File: config.mk
export PLATFORM = ihp-sg13g2
export DESIGN_NAME = uart_tx_arbiter
export DESIGN_NICKNAME = d
export VERILOG_FILES = /design/src/rtl/uart_pkg.sv /design/src/rtl/uart_rr_pick.sv /design/src/rtl/uart_tx_arbiter.sv
export SDC_FILE = /design/constraint.sdc
export NUM_CORES = 1
export LEC_CHECK = 0
export BUFFER_PORTS_ARGS = -buffer_cell sg13g2_buf_2
export CELL_PAD_IN_SITES_DETAIL_PLACEMENT = 0
export CELL_PAD_IN_SITES_GLOBAL_PLACEMENT = 2
export CORE_MARGIN = 17
export CORE_UTILIZATION = 32
export CTS_CLUSTER_SIZE = 4
export DETAILED_ROUTE_END_ITERATION = 10
export GPL_TIMING_DRIVEN = 0
export PLACE_DENSITY = 0.93
export SYNTH_ARGS = -nofsm -noshare
export SYNTH_HDL_FRONTEND = slang
export SYNTH_SLANG_ARGS = --single-unit
File: constraint.sdc
create_clock -name clk -period 1.8 [get_ports clk]
set_input_delay 0.54 -clock clk [delete_from_list [all_inputs] [get_ports clk]]
set_output_delay 0.54 -clock clk [all_outputs]
set_load 0.05 [all_outputs]
File: src/rtl/uart_pkg.sv
// Shared types and defaults for the UART transmit path.
// Holds the arbiter state encoding and reset constants.
package uart_pkg;

  localparam int         WIDTH_SIZE_DEF = 8;
  localparam logic [1:0] SEL_RESET      = 2'b00;

  typedef enum logic [1:0] {
    IDLE,
    ISSUE,
    WAIT_ACCEPT,
    WAIT_DONE
  } tx_arb_state_t;

endpackage

File: src/rtl/uart_rr_pick.sv
// Combinational round-robin select over a masked request vector.
// The search begins one slot after last_grant and wraps.
module uart_rr_pick
  import uart_pkg::*;
#(
  parameter  int NUM_REQ = 4,
  localparam int IW      = $clog2(NUM_REQ)
) (
  input  logic [NUM_REQ-1:0] req,
  input  logic [NUM_REQ-1:0] mask,
  input  logic [IW-1:0]      last_grant,
  output logic [IW-1:0]      winner,
  output logic               found
);

  always_comb begin
    int          idx;
    logic [IW-1:0] cand;
    winner = '0;
    found  = 1'b0;
    idx    = 0;
    cand   = '0;
    for (int k = 1; k <= NUM_REQ; k++) begin
      idx  = (int'(last_grant) + k) % NUM_REQ;
      cand = IW'(idx);
      if (!found && req[cand] && mask[cand]) begin
        found  = 1'b1;
        winner = cand;
      end
    end
  end

endmodule

File: src/rtl/uart_tx_arbiter.sv
// Round-robin arbiter sharing one UART transmitter among NUM_REQ sources.
// Packets keep the grant until their last byte; accept has a timeout.
module uart_tx_arbiter
  import uart_pkg::*;
#(
  parameter  int WIDTH_SIZE     = WIDTH_SIZE_DEF,
  parameter  int NUM_REQ        = 4,
  parameter  int ACCEPT_TIMEOUT = 16,
  localparam int IW             = $clog2(NUM_REQ),
  localparam int CW             = $clog2(ACCEPT_TIMEOUT)
) (
  input  logic                          clk,
  input  logic                          reset,
  input  logic [NUM_REQ-1:0]            req_valid,
  input  logic [NUM_REQ*WIDTH_SIZE-1:0] req_data,
  input  logic [NUM_REQ-1:0]            req_pf,
  input  logic [NUM_REQ-1:0]            req_err,
  input  logic [NUM_REQ-1:0]            req_last,
  output logic [NUM_REQ-1:0]            req_ack,
  input  logic [1:0]                    cfg_sel,
  output logic                          Tx_valid,
  output logic [WIDTH_SIZE-1:0]         input_tx,
  output logic                          PF,
  output logic                          Tx_err,
  output logic [1:0]                    sel,
  input  logic                          ready,
  output logic [IW-1:0]                 grant_id,
  output logic                          busy,
  output logic                          timeout_err
);

  tx_arb_state_t      state, state_n;
  logic [IW-1:0]      last_grant;
  logic               lock;
  logic               last_q;
  logic [CW-1:0]      cnt, cnt_nx;
  logic [NUM_REQ-1:0] owner_oh;
  logic [NUM_REQ-1:0] elig;
  logic [IW-1:0]      winner;
  logic               found;
  logic               grant;
  logic               to_fire;

  // A held lock narrows eligibility to the packet owner only.
  assign owner_oh = NUM_REQ'(1) << grant_id;
  assign elig     = lock ? owner_oh : '1;

  uart_rr_pick #(
    .NUM_REQ(NUM_REQ)
  ) u_pick (
    .req       (req_valid),
    .mask      (elig),
    .last_grant(last_grant),
    .winner    (winner),
    .found     (found)
  );

  always_comb begin
    state_n = state;
    grant   = 1'b0;
    to_fire = 1'b0;
    cnt_nx  = cnt + 1'b1;
    unique case (state)
      IDLE: begin
        if (ready && found) begin
          grant   = 1'b1;
          state_n = ISSUE;
        end
      end
      ISSUE: state_n = WAIT_ACCEPT;
      WAIT_ACCEPT: begin
        if (!ready) begin
          state_n = WAIT_DONE;
        end else if (cnt_nx == CW'(ACCEPT_TIMEOUT - 1)) begin
          to_fire = 1'b1;
          state_n = IDLE;
        end
      end
      WAIT_DONE: begin
        if (ready) state_n = IDLE;
      end
    endcase
  end

  always_ff @(posedge clk or posedge reset) begin
    if (reset) begin
      state       <= IDLE;
      last_grant  <= IW'(NUM_REQ - 1);
      lock        <= 1'b0;
      last_q      <= 1'b0;
      cnt         <= '0;
      input_tx    <= '0;
      PF          <= 1'b0;
      Tx_err      <= 1'b0;
      sel         <= SEL_RESET;
      grant_id    <= '0;
      timeout_err <= 1'b0;
    end else begin
      state       <= state_n;
      timeout_err <= to_fire;
      if (grant) begin
        input_tx   <= req_data[int'(winner)*WIDTH_SIZE +: WIDTH_SIZE];
        PF         <= req_pf[winner];
        Tx_err     <= req_err[winner];
        last_q     <= req_last[winner];
        grant_id   <= winner;
        last_grant <= winner;
      end
      if (state == IDLE && !lock) sel <= cfg_sel;
      if (state == ISSUE) begin
        lock <= !last_q;
        cnt  <= '0;
      end else if (to_fire) begin
        lock <= 1'b0;
      end
      if (state == WAIT_ACCEPT && ready) cnt <= cnt_nx;
    end
  end

  assign Tx_valid = (state == ISSUE);
  assign req_ack  = (state == ISSUE) ? owner_oh : '0;
  assign busy     = (state != IDLE) || lock;

endmodule

==> impl_metrics.yaml, run 1 <==
status:
  status: "complete, no violations"
floorplan:
  dieArea_um2: 16900
  rows: 24
  coreArea_um2: 8670
  die_w_um: 130
  die_h_um: 130
  ios: 74
  tap_cells: 0
  start_util: 0.339
routing:
  drc: 0
  first_iter_violations: 98
  vias_per_cell: 5.67
  firstDrtPassIters: 4
  wl_um: 6580
  dr_wl_metal3_um: 3250
  vias: 1440
  wl_metal4_um: 29
  metal2_length_um: 3300
  final_antenna_net_count: 0
  wl_per_cell_um: 25.9
  top_layer: "Metal4"
placement:
  pre_cts_ws_ps: -326
  dp_hpwl_um: 5400
  portBuffers: 73
  placed_area_um2: 3700
  dpl.cell_count: 241
  gp_congestion: 0.590
clocking:
  path_clk_slew_ps: 50
  cts_buffers: 5
  cts.path.max_buffers: 2
  clockRootBuffer: "buf_4"
  ctsHtreeMaxLevel: 2
  hold_buffers: 0
  cts.sinks: 25
  cts_tree: "done"
  clk_latency_ps: 190
final_layout:
  fillCellCount: 538
  layout.nets: 306
  multi_input_area_um2: 1530
  layout-drive-gt1-share: 0.394
  postLayoutCellArea_um2: 3910
  antenna_cells: 0
  syn_to_final_growth_pct: 33.0
  final_core_util: 0.451
  regArea_um2: 1230
  finalNonFillerCells: 254
sta:
  fmax_mhz: 603
  relSlewSlack: 0.894
  layout_worst_path_cycle_share: 0.922
  finClkSkew_ps: 2.81
  hold_viol_final: 0
  rsz0062_at_grt: "no"
  drv_fanout: 0
  finalSetupViolations: 0
  drv_slew: 0
  setup_slack_ps: 141
  fin_crit_ps: 1660
  tightest_slew_ps: 265
logic_synthesis:
  syn_area_per_cell_um2: 19.0
  netlist_area_um2: 2940
  yosysWarnings: 1
  seq_area_frac_synth: 0.416
  synth.net_count: 208
  synth_cell_type_count: 28
  ys_seq_elements: 25
  synthCells: 155
grt:
  track_usage: 0.0543
  grt_max_degree: 9
  grt_antenna_before_repair: 0
  grt_pass1_wl_um: 10500
  grt_pass1_vias: 1618
  gr-total-overflow: 0
power:
  ir_drop_mv: 8.62
  p_leak_nw: 319
  finalPower_mw: 3.28
  powerDensity_nw_per_um2: 839
worst_setup_path:
  cp-end-kind: "output pin"
  crit_arrival_ps: 1120
  startpoint_type: "flip-flop"
  worstPathMaxFanout: 8
  reg2reg_depth: 11
  crit_type: "flip-flop to output pin"
  cp.required_ps: 1260
run:
  cap_viol_max_count: 0
hold_path:
  min_path_type: "flip-flop to flip-flop"
  hold_depth: 1
==> cell usage in the layout (no fill, tap or decap), types with 3 or more instances in the layout <==
cell type / count
inv_1: 13
a21oi_1: 11
a221oi_1: 3
nand3_1: 4
nand2_1: 5
a21o_1: 5
nand3b_1: 3
buf_1: 13
buf_2: 74
a22oi_1: 3
buf_8: 6
mux4_1: 11
dfrbpq_1: 24
o21ai_1: 15
buf_4: 11
or2_1: 3
nor3_1: 5
nor2_1: 5
mux2_1: 16
and2_1: 6
==> Yosys cell counts <==
master / count / area [µm²]
and4_1: 1 / 14.5
nand3b_1: 3 / 38.1
nor4_1: 1 / 10.9
or2_1: 3 / 27.2
inv_1: 12 / 65.3
nor3_2: 1 / 16.3
mux4_1: 11 / 419
dfrbpq_1: 25 / 1220
a21oi_2: 1 / 14.5
nor2b_1: 2 / 18.1
a22oi_1: 3 / 32.5
nor3_1: 5 / 45.4
buf_8: 4 / 94.3
buf_1: 2 / 14.5
nand2_1: 7 / 50.8
o21ai_1: 15 / 136
and2_1: 6 / 54.4
or3_1: 1 / 12.7
mux2_1: 16 / 290
buf_2: 1 / 9.07
a21oi_1: 11 / 99.8
and3_1: 2 / 25.4
a21o_1: 5 / 63.5
buf_4: 1 / 14.5
a221oi_1: 3 / 43.5
nand2b_1: 2 / 18.1
nand3_1: 4 / 36.3
nor2_1: 7 / 50.8
==> per-layer routing <==
layer	vias to the layer above	track usage
Metal5	-	0
Metal4	0	0
Metal3	8	0.0937
Metal2	626	0.127
Metal1	806	-
==> power by group <==
part	internal [mW]	total [mW]	switching, mW
sequential	1.09	1.19	0.0949
combinational	0.947	1.87	0.924
clock	0.108	0.227	0.119
total	2.15	3.28	1.14
==> cell type report <==
| cell class | instances | area share |
|---|---|---|
| Buffer | 8 | 0.0339 |
| Clock buffer | 5 | 0.0186 |
| Clock inverter | 3 | 0.00417 |
| Inverter | 12 | 0.0176 |
| Multi-Input combinational cell | 110 | 0.392 |
| Sequential cell | 25 | 0.314 |
| Timing Repair Buffer | 91 | 0.220 |
==> state kept, by name (all words and copies together) (netlist names) <==
name         flops
PF               1
Tx_err           1
cnt              4
grant_id         2
input_tx         8
last_grant       2
last_q           1
lock             1
sel              2
state            2
timeout_err      1
==> critical path, stage by stage (launching register included) <==
cell	delay [ps]
dfrbpq_1	180
buf_1	80
buf_4	100
inv_1	70
buf_4	120
nand2_2	90
inv_2	60
nand2_2	70
nor2_2	70
buf_8	100
==> stage by stage <==
| stage | hold slack, ps | TNS [ps] |
|---|---|---|
| after global routing | 334 | 0 |
| after detailed placement | 290 | -2720 |
| final | 298 | 0 |
| after floorplan | 257 | 0 |
| after CTS | 300 | 0 |
| after global placement | 286 | -359 |
==> kinds of logic after synthesis <==
group,count (synthesis),share of synthesized area
AO/OA/AOI/OAI,38,0.133
buffers and inverters,20,0.0672
multiplexers,27,0.241
flip-flops,25,0.416
AND/OR/NAND/NOR,45,0.143
==> final timing paths <==
path | to | start | slack, ps
min in group asynchronous | timeout_err$_DFF_PP0_ | reset | 660
worst max-delay path | req_ack[3] | state[1]$_DFFE_PP0P_ | 140
worst max register to register | input_tx[5]$_DFFE_PP0P_ | grant_id[0]$_DFFE_PP0P_ | 150
worst min-delay path | lock$_DFFE_PP0P_ | last_q$_DFFE_PP0P_ | 300
max in group asynchronous | sel[0]$_DFFE_PP0P_ | reset | 830
worst min register to register | lock$_DFFE_PP0P_ | last_q$_DFFE_PP0P_ | 300
==> repair_timing <==
item,in CTS,in global routing
setup buffers,3,2
setup endpoints to repair,14,11
pin swaps,3,1
gates resized for setup,9,14
Note: power is estimated with default switching activity, not from simulation.
==> run 2, diff against run 1 <==
--- a/config.mk
+++ b/config.mk
@@ -9,11 +9,12 @@
 export CELL_PAD_IN_SITES_DETAIL_PLACEMENT = 0
 export CELL_PAD_IN_SITES_GLOBAL_PLACEMENT = 2
 export CORE_MARGIN = 17
-export CORE_UTILIZATION = 32
+export CORE_UTILIZATION = 33
+export CTS_BUF_LIST = sg13g2_buf_4
 export CTS_CLUSTER_SIZE = 4
 export DETAILED_ROUTE_END_ITERATION = 10
 export GPL_TIMING_DRIVEN = 0
-export PLACE_DENSITY = 0.93
+export PLACE_DENSITY = 0.95
 export SYNTH_ARGS = -nofsm -noshare
 export SYNTH_HDL_FRONTEND = slang
 export SYNTH_SLANG_ARGS = --single-unit
==> impl_metrics.yaml, run 2 (synthesis gave the netlist of run 1 again) <==
sta:
  fin_crit_ps: 1650
  fmax_mhz: 607
  finalSetupViolations: 0
  rsz0062_at_grt: "no"
  finClkSkew_ps: 5.35
  drv_slew: 0
  tightest_slew_ps: 276
  timing.hold.ws_ps: 284
  relSlewSlack: 0.890
  drv_fanout: 0
  hold_viol_final: 0
  setup_tns_ps: 0
  layout_worst_path_cycle_share: 0.915
placement:
  placed_area_um2: 3700
  portBuffers: 73
  dp_hpwl_um: 5350
  gp_congestion: 0.572
worst_setup_path:
  crit_arrival_ps: 1110
  worstPathMaxFanout: 8
  cp-end-kind: "output pin"
  startpoint_type: "flip-flop"
  worst-path-buf-inv: 6
  cpLargestDelayFamily: "buffers and inverters"
  cp_slowest_cell: "dfrbpq_1"
  crit_path_max_incr_delay_ps: 170
  cp_cell_sequence: "buf_1 -> buf_2 -> inv_2 -> buf_8 -> nand2_2 -> inv_2 -> nand2_2 -> nor2_2 -> buf_8"
  crit_type: "flip-flop to output pin"
  cp.required_ps: 1260
final_layout:
  syn_to_final_growth_pct: 32.5
  largest_register_ffs: 8
  regMostFlops: "input_tx"
  postLayoutCellArea_um2: 3900
  fillCellCount: 505
  largestRegisters: "input_tx (8), cnt (4)"
  layout_commonest_cell: "buf_2"
  layout-drive-gt1-share: 0.401
  layout.nets: 304
  final_cell_mix: "buf_2, dfrbpq_1, mux2_1"
  antenna_cells: 0
clocking:
  cts_tree: "done"
  clockRootBuffer: "buf_4"
  cts.sinks: 25
  ctsHtreeMaxLevel: 2
  path_clk_slew_ps: 50
  cts_buffers: 5
  clk_latency_ps: 190
  hold_buffers: 0
  cts.path.max_buffers: 2
routing:
  vias_per_cell: 5.76
  drc: 0
  firstDrtPassIters: 4
  vias: 1451
  final_antenna_net_count: 0
  wl_um: 6660
  first_iter_violations: 73
  wl_per_cell_um: 26.4
floorplan:
  die_h_um: 128
  die_w_um: 128
  rows: 24
  ios: 74
  coreArea_um2: 8530
  tap_cells: 0
  dieArea_um2: 16500
  start_util: 0.345
grt:
  gr-total-overflow: 0
  track_usage: 0.0588
  grt_pass1_wl_um: 10600
  grt_antenna_before_repair: 0
  grt_max_degree: 9
  grt_pass1_vias: 1611
status:
  status: "complete, no violations"
hold_path:
  min_path_type: "flip-flop to flip-flop"
run:
  cap_viol_max_count: 0
power:
  ir_drop_mv: 6.10
  p_leak_nw: 317
  powerDensity_nw_per_um2: 842
-- run 2: cell types whose count changed in the layout (fill, tap and decap cells not counted) --
cell   delta
buf_4     -3
buf_1     -2
buf_2     +2
buf_8     +1
inv_1     -1
inv_2     +1
-- run 2: layout make-up --
type | instances | area (µm²) | area share
multi-input cells | 110 | 1530 | 0.393
inverters | 12 | 70.8 | 0.0182
clock buffers | 5 | 72.6 | 0.0186
plain buffers | 8 | 132 | 0.0340
flip-flops and latches | 25 | 1230 | 0.315
clock inverters | 3 | 16.3 | 0.00419
repair buffers | 89 | 846 | 0.217
-- run 2: worst reg2reg max path: cells and delay by family (launching register included) --
| kind | cells | stage delay (ps) |
|---|---|---|
| AND/OR/NAND/NOR | 2 | 190 |
| AO/OA/AOI/OAI | 3 | 320 |
| multiplexers | 2 | 370 |
| buffers and inverters | 4 | 470 |
| flip-flops | 1 | 200 |
-- run 2: layer usage --
layer / track usage / part of all wire / routed length, µm / up-vias
Metal1: - / - / - / 792
Metal2: 0.140 / 0.50 / 3320 / 649
Metal3: 0.0996 / 0.50 / 3310 / 10
Metal4: 0 / 0.0047 / 31 / 0
Metal5: 0 / 0 / 0 / -
-- run 2: per-stage QoR --
step / util / worst slack [ps] / total power [mW] / std cells
after global placement: 0.422 / -49.4 / 2.93 / 228
after detailed placement: 0.433 / -340 / 2.99 / 241
after CTS: 0.450 / 2.13 / 3.26 / 252
final: 0.457 / 154 / 3.28 / 252
after floorplan: - / 35.5 / 2.56 / 155
after global routing: 0.457 / 14.3 / 3.48 / 252
-- run 2: worst paths after layout --
path / slack, ps / to / startpoint / cells after the start
worst max-delay path: 150 / req_ack[1] / state[1]$_DFFE_PP0P_ / 9
worst min-delay path: 280 / lock$_DFFE_PP0P_ / last_q$_DFFE_PP0P_ / 1
worst max register to register: 160 / input_tx[1]$_DFFE_PP0P_ / grant_id[1]$_DFFE_PP0P_ / 11
worst min register to register: 280 / lock$_DFFE_PP0P_ / last_q$_DFFE_PP0P_ / 1
max in group asynchronous: 780 / input_tx[0]$_DFFE_PP0P_ / reset / 4
min in group asynchronous: 690 / timeout_err$_DFF_PP0_ / reset / 3
-- run 2: what timing repair did --
action / in CTS / in global routing
pin swaps: 3 / 1
gates resized for setup: 9 / 14
hold endpoints to repair: 0 / 0
setup endpoints to repair: 15 / 11
setup buffers: 3 / 0
-- run 2: report_power, final --
| part | switching (mW) | internal [mW] |
|---|---|---|
| Clock | 0.123 | 0.108 |
| Combinational | 0.917 | 0.946 |
| Sequential | 0.0974 | 1.09 |
| Total | 1.14 | 2.14 |
==> run 3, diff against run 2 <==
==> constraint.sdc (replaced) <==
create_clock -name clk -period 1.8 [get_ports clk]
set_input_delay 0.54 -clock clk [delete_from_list [all_inputs] [get_ports clk]]
set_output_delay 0.54 -clock clk [all_outputs]
set_load 0.1 [all_outputs]
==> impl_metrics.yaml, run 3 (synthesis gave the netlist of run 1 again) <==
final_layout:
  final_core_util: 0.458
  regArea_um2: 1230
  layout.nets: 304
  largest_register_ffs: 8
  layout_commonest_cell: "buf_2"
  regMostFlops: "input_tx"
  layout-drive-gt1-share: 0.405
  multi_input_area_um2: 1540
  fillCellCount: 541
  largestRegisters: "input_tx (8), cnt (4)"
  final_cell_mix: "buf_2, dfrbpq_1, mux2_1"
  syn_to_final_growth_pct: 33.0
  antenna_cells: 0
routing:
  first_iter_violations: 93
  wl_um: 6790
  final_antenna_net_count: 0
  vias_per_cell: 5.81
  vias: 1465
  drc: 0
  wl_per_cell_um: 26.9
  firstDrtPassIters: 4
floorplan:
  rows: 24
  die_h_um: 128
  coreArea_um2: 8530
  tap_cells: 0
  dieArea_um2: 16500
  die_w_um: 128
  start_util: 0.345
  ios: 74
grt:
  gr-total-overflow: 0
  grt_pass1_wl_um: 10500
  track_usage: 0.0576
  grt_pass1_vias: 1627
  grt_antenna_before_repair: 0
  grt_max_degree: 9
clocking:
  clockRootBuffer: "buf_4"
  cts_tree: "done"
  cts_buffers: 5
  clk_latency_ps: 190
  cts.sinks: 25
  hold_buffers: 0
  path_clk_slew_ps: 50
  cts.path.max_buffers: 2
  ctsHtreeMaxLevel: 2
worst_setup_path:
  cp.required_ps: 1880
  cpLargestDelayFamily: "buffers and inverters"
  critical_path.startpoint: "grant_id[1]$_DFFE_PP0P_"
  r2r_end: "input_tx[7]$_DFFE_PP0P_"
  r2r_start: "grant_id[1]$_DFFE_PP0P_"
  cp-end-kind: "flip-flop"
  r2r_setup_slack_ps: 100
  cp_slowest_cell: "mux4_1"
  crit_path_max_incr_delay_ps: 270
  reg2reg_depth: 11
  crit_type: "flip-flop to flip-flop"
  worst-path-buf-inv: 4
  startpoint_type: "flip-flop"
  cp_cell_sequence: "buf_4 -> buf_2 -> nor2b_1 -> o21ai_1 -> or3_1 -> o21ai_1 -> a21oi_2 -> buf_8 -> buf_2 -> mux4_1 -> mux2_1"
  crit_arrival_ps: 1780
  worstPathMaxFanout: 8
placement:
  pre_cts_ws_ps: -340
  gp_congestion: 0.577
  dp_hpwl_um: 5540
  portBuffers: 73
power:
  finalPower_mw: 3.63
  powerDensity_nw_per_um2: 929
  p_leak_nw: 310
  ir_drop_mv: 5.51
sta:
  hold_viol_final: 0
  fmax_mhz: 589
  rsz0062_at_grt: "no"
  finalSetupViolations: 0
  layout_worst_path_cycle_share: 0.943
  drv_fanout: 0
  setup_slack_ps: 103
  finClkSkew_ps: 5.30
  setup_tns_ps: 0
  fin_crit_ps: 1700
  relSlewSlack: 0.893
  drv_slew: 0
  tightest_slew_ps: 268
hold_path:
  min_path_type: "flip-flop to flip-flop"
  hold_depth: 1
  holdPathEnd: "lock$_DFFE_PP0P_"
  hold_start: "last_q$_DFFE_PP0P_"
status:
  status: "complete, no violations"
run:
  cap_viol_max_count: 0
run 3: cell types whose count changed in the layout (fill, tap and decap cells not counted):
cell     before  now
nor3_1        5    3
nor3_2        1    3
inv_2         3    2
inv_4         0    1
nand2_1       5    6
nand2_2       2    1
run 3: repair_timing:
item,in CTS,in global routing
cloned,0,0
pin swaps,3,1
endpoints found under the setup margin,15,13
gates resized for setup,10,8
setup buffers,4,0
run 3: worst max-delay path by stage:
stage / to / cells after the start
after floorplan: req_ack[2] / 3
after global placement: Tx_err$_DFFE_PP0P_ / 9
after detailed placement: PF$_DFFE_PP0P_ / 9
after CTS: req_ack[1] / 9
after global routing: input_tx[5]$_DFFE_PP0P_ / 11
final: input_tx[7]$_DFFE_PP0P_ / 11
run 3: per-stage QoR:
step / instances / hold slack [ps] / instance area, µm²
global route: 252 / 331 / 3910
finish: 252 / 311 / 3910
CTS: 252 / 318 / 3880
floorplan: 155 / 257 / 2970
detailed placement: 240 / 304 / 3720
global placement: 228 / 285 / 3630
run 3: final cells by class:
class	instances	share of cell area
buffer	8	0.0339
clock buffer	5	0.0186
clock inverter	3	0.00417
inverter	12	0.0190
multi-input combinational	110	0.395
sequential	25	0.314
timing repair buffer	89	0.216
run 3: where the power goes:
part	switching [mW]	internal [mW]
logic	1.27	0.951
registers	0.0954	1.09
clock network	0.120	0.108
run 3: per-layer routing:
metal / wire length [µm] / global-route usage / share of wire
Metal2: 3420 / 0.134 / 0.50
Metal3: 3350 / 0.100 / 0.49
Metal4: 17 / 0 / 0.0025
Metal5: 0 / 0 / 0
run 3: worst reg2reg max path, stage delays in order (launching register included):
cell	delay [ps]
dfrbpq_1	200
buf_4	90
buf_2	130
nor2b_1	70
o21ai_1	140
or3_1	110
o21ai_1	60
a21oi_2	100
buf_8	110
buf_2	180
mux4_1	270
mux2_1	120
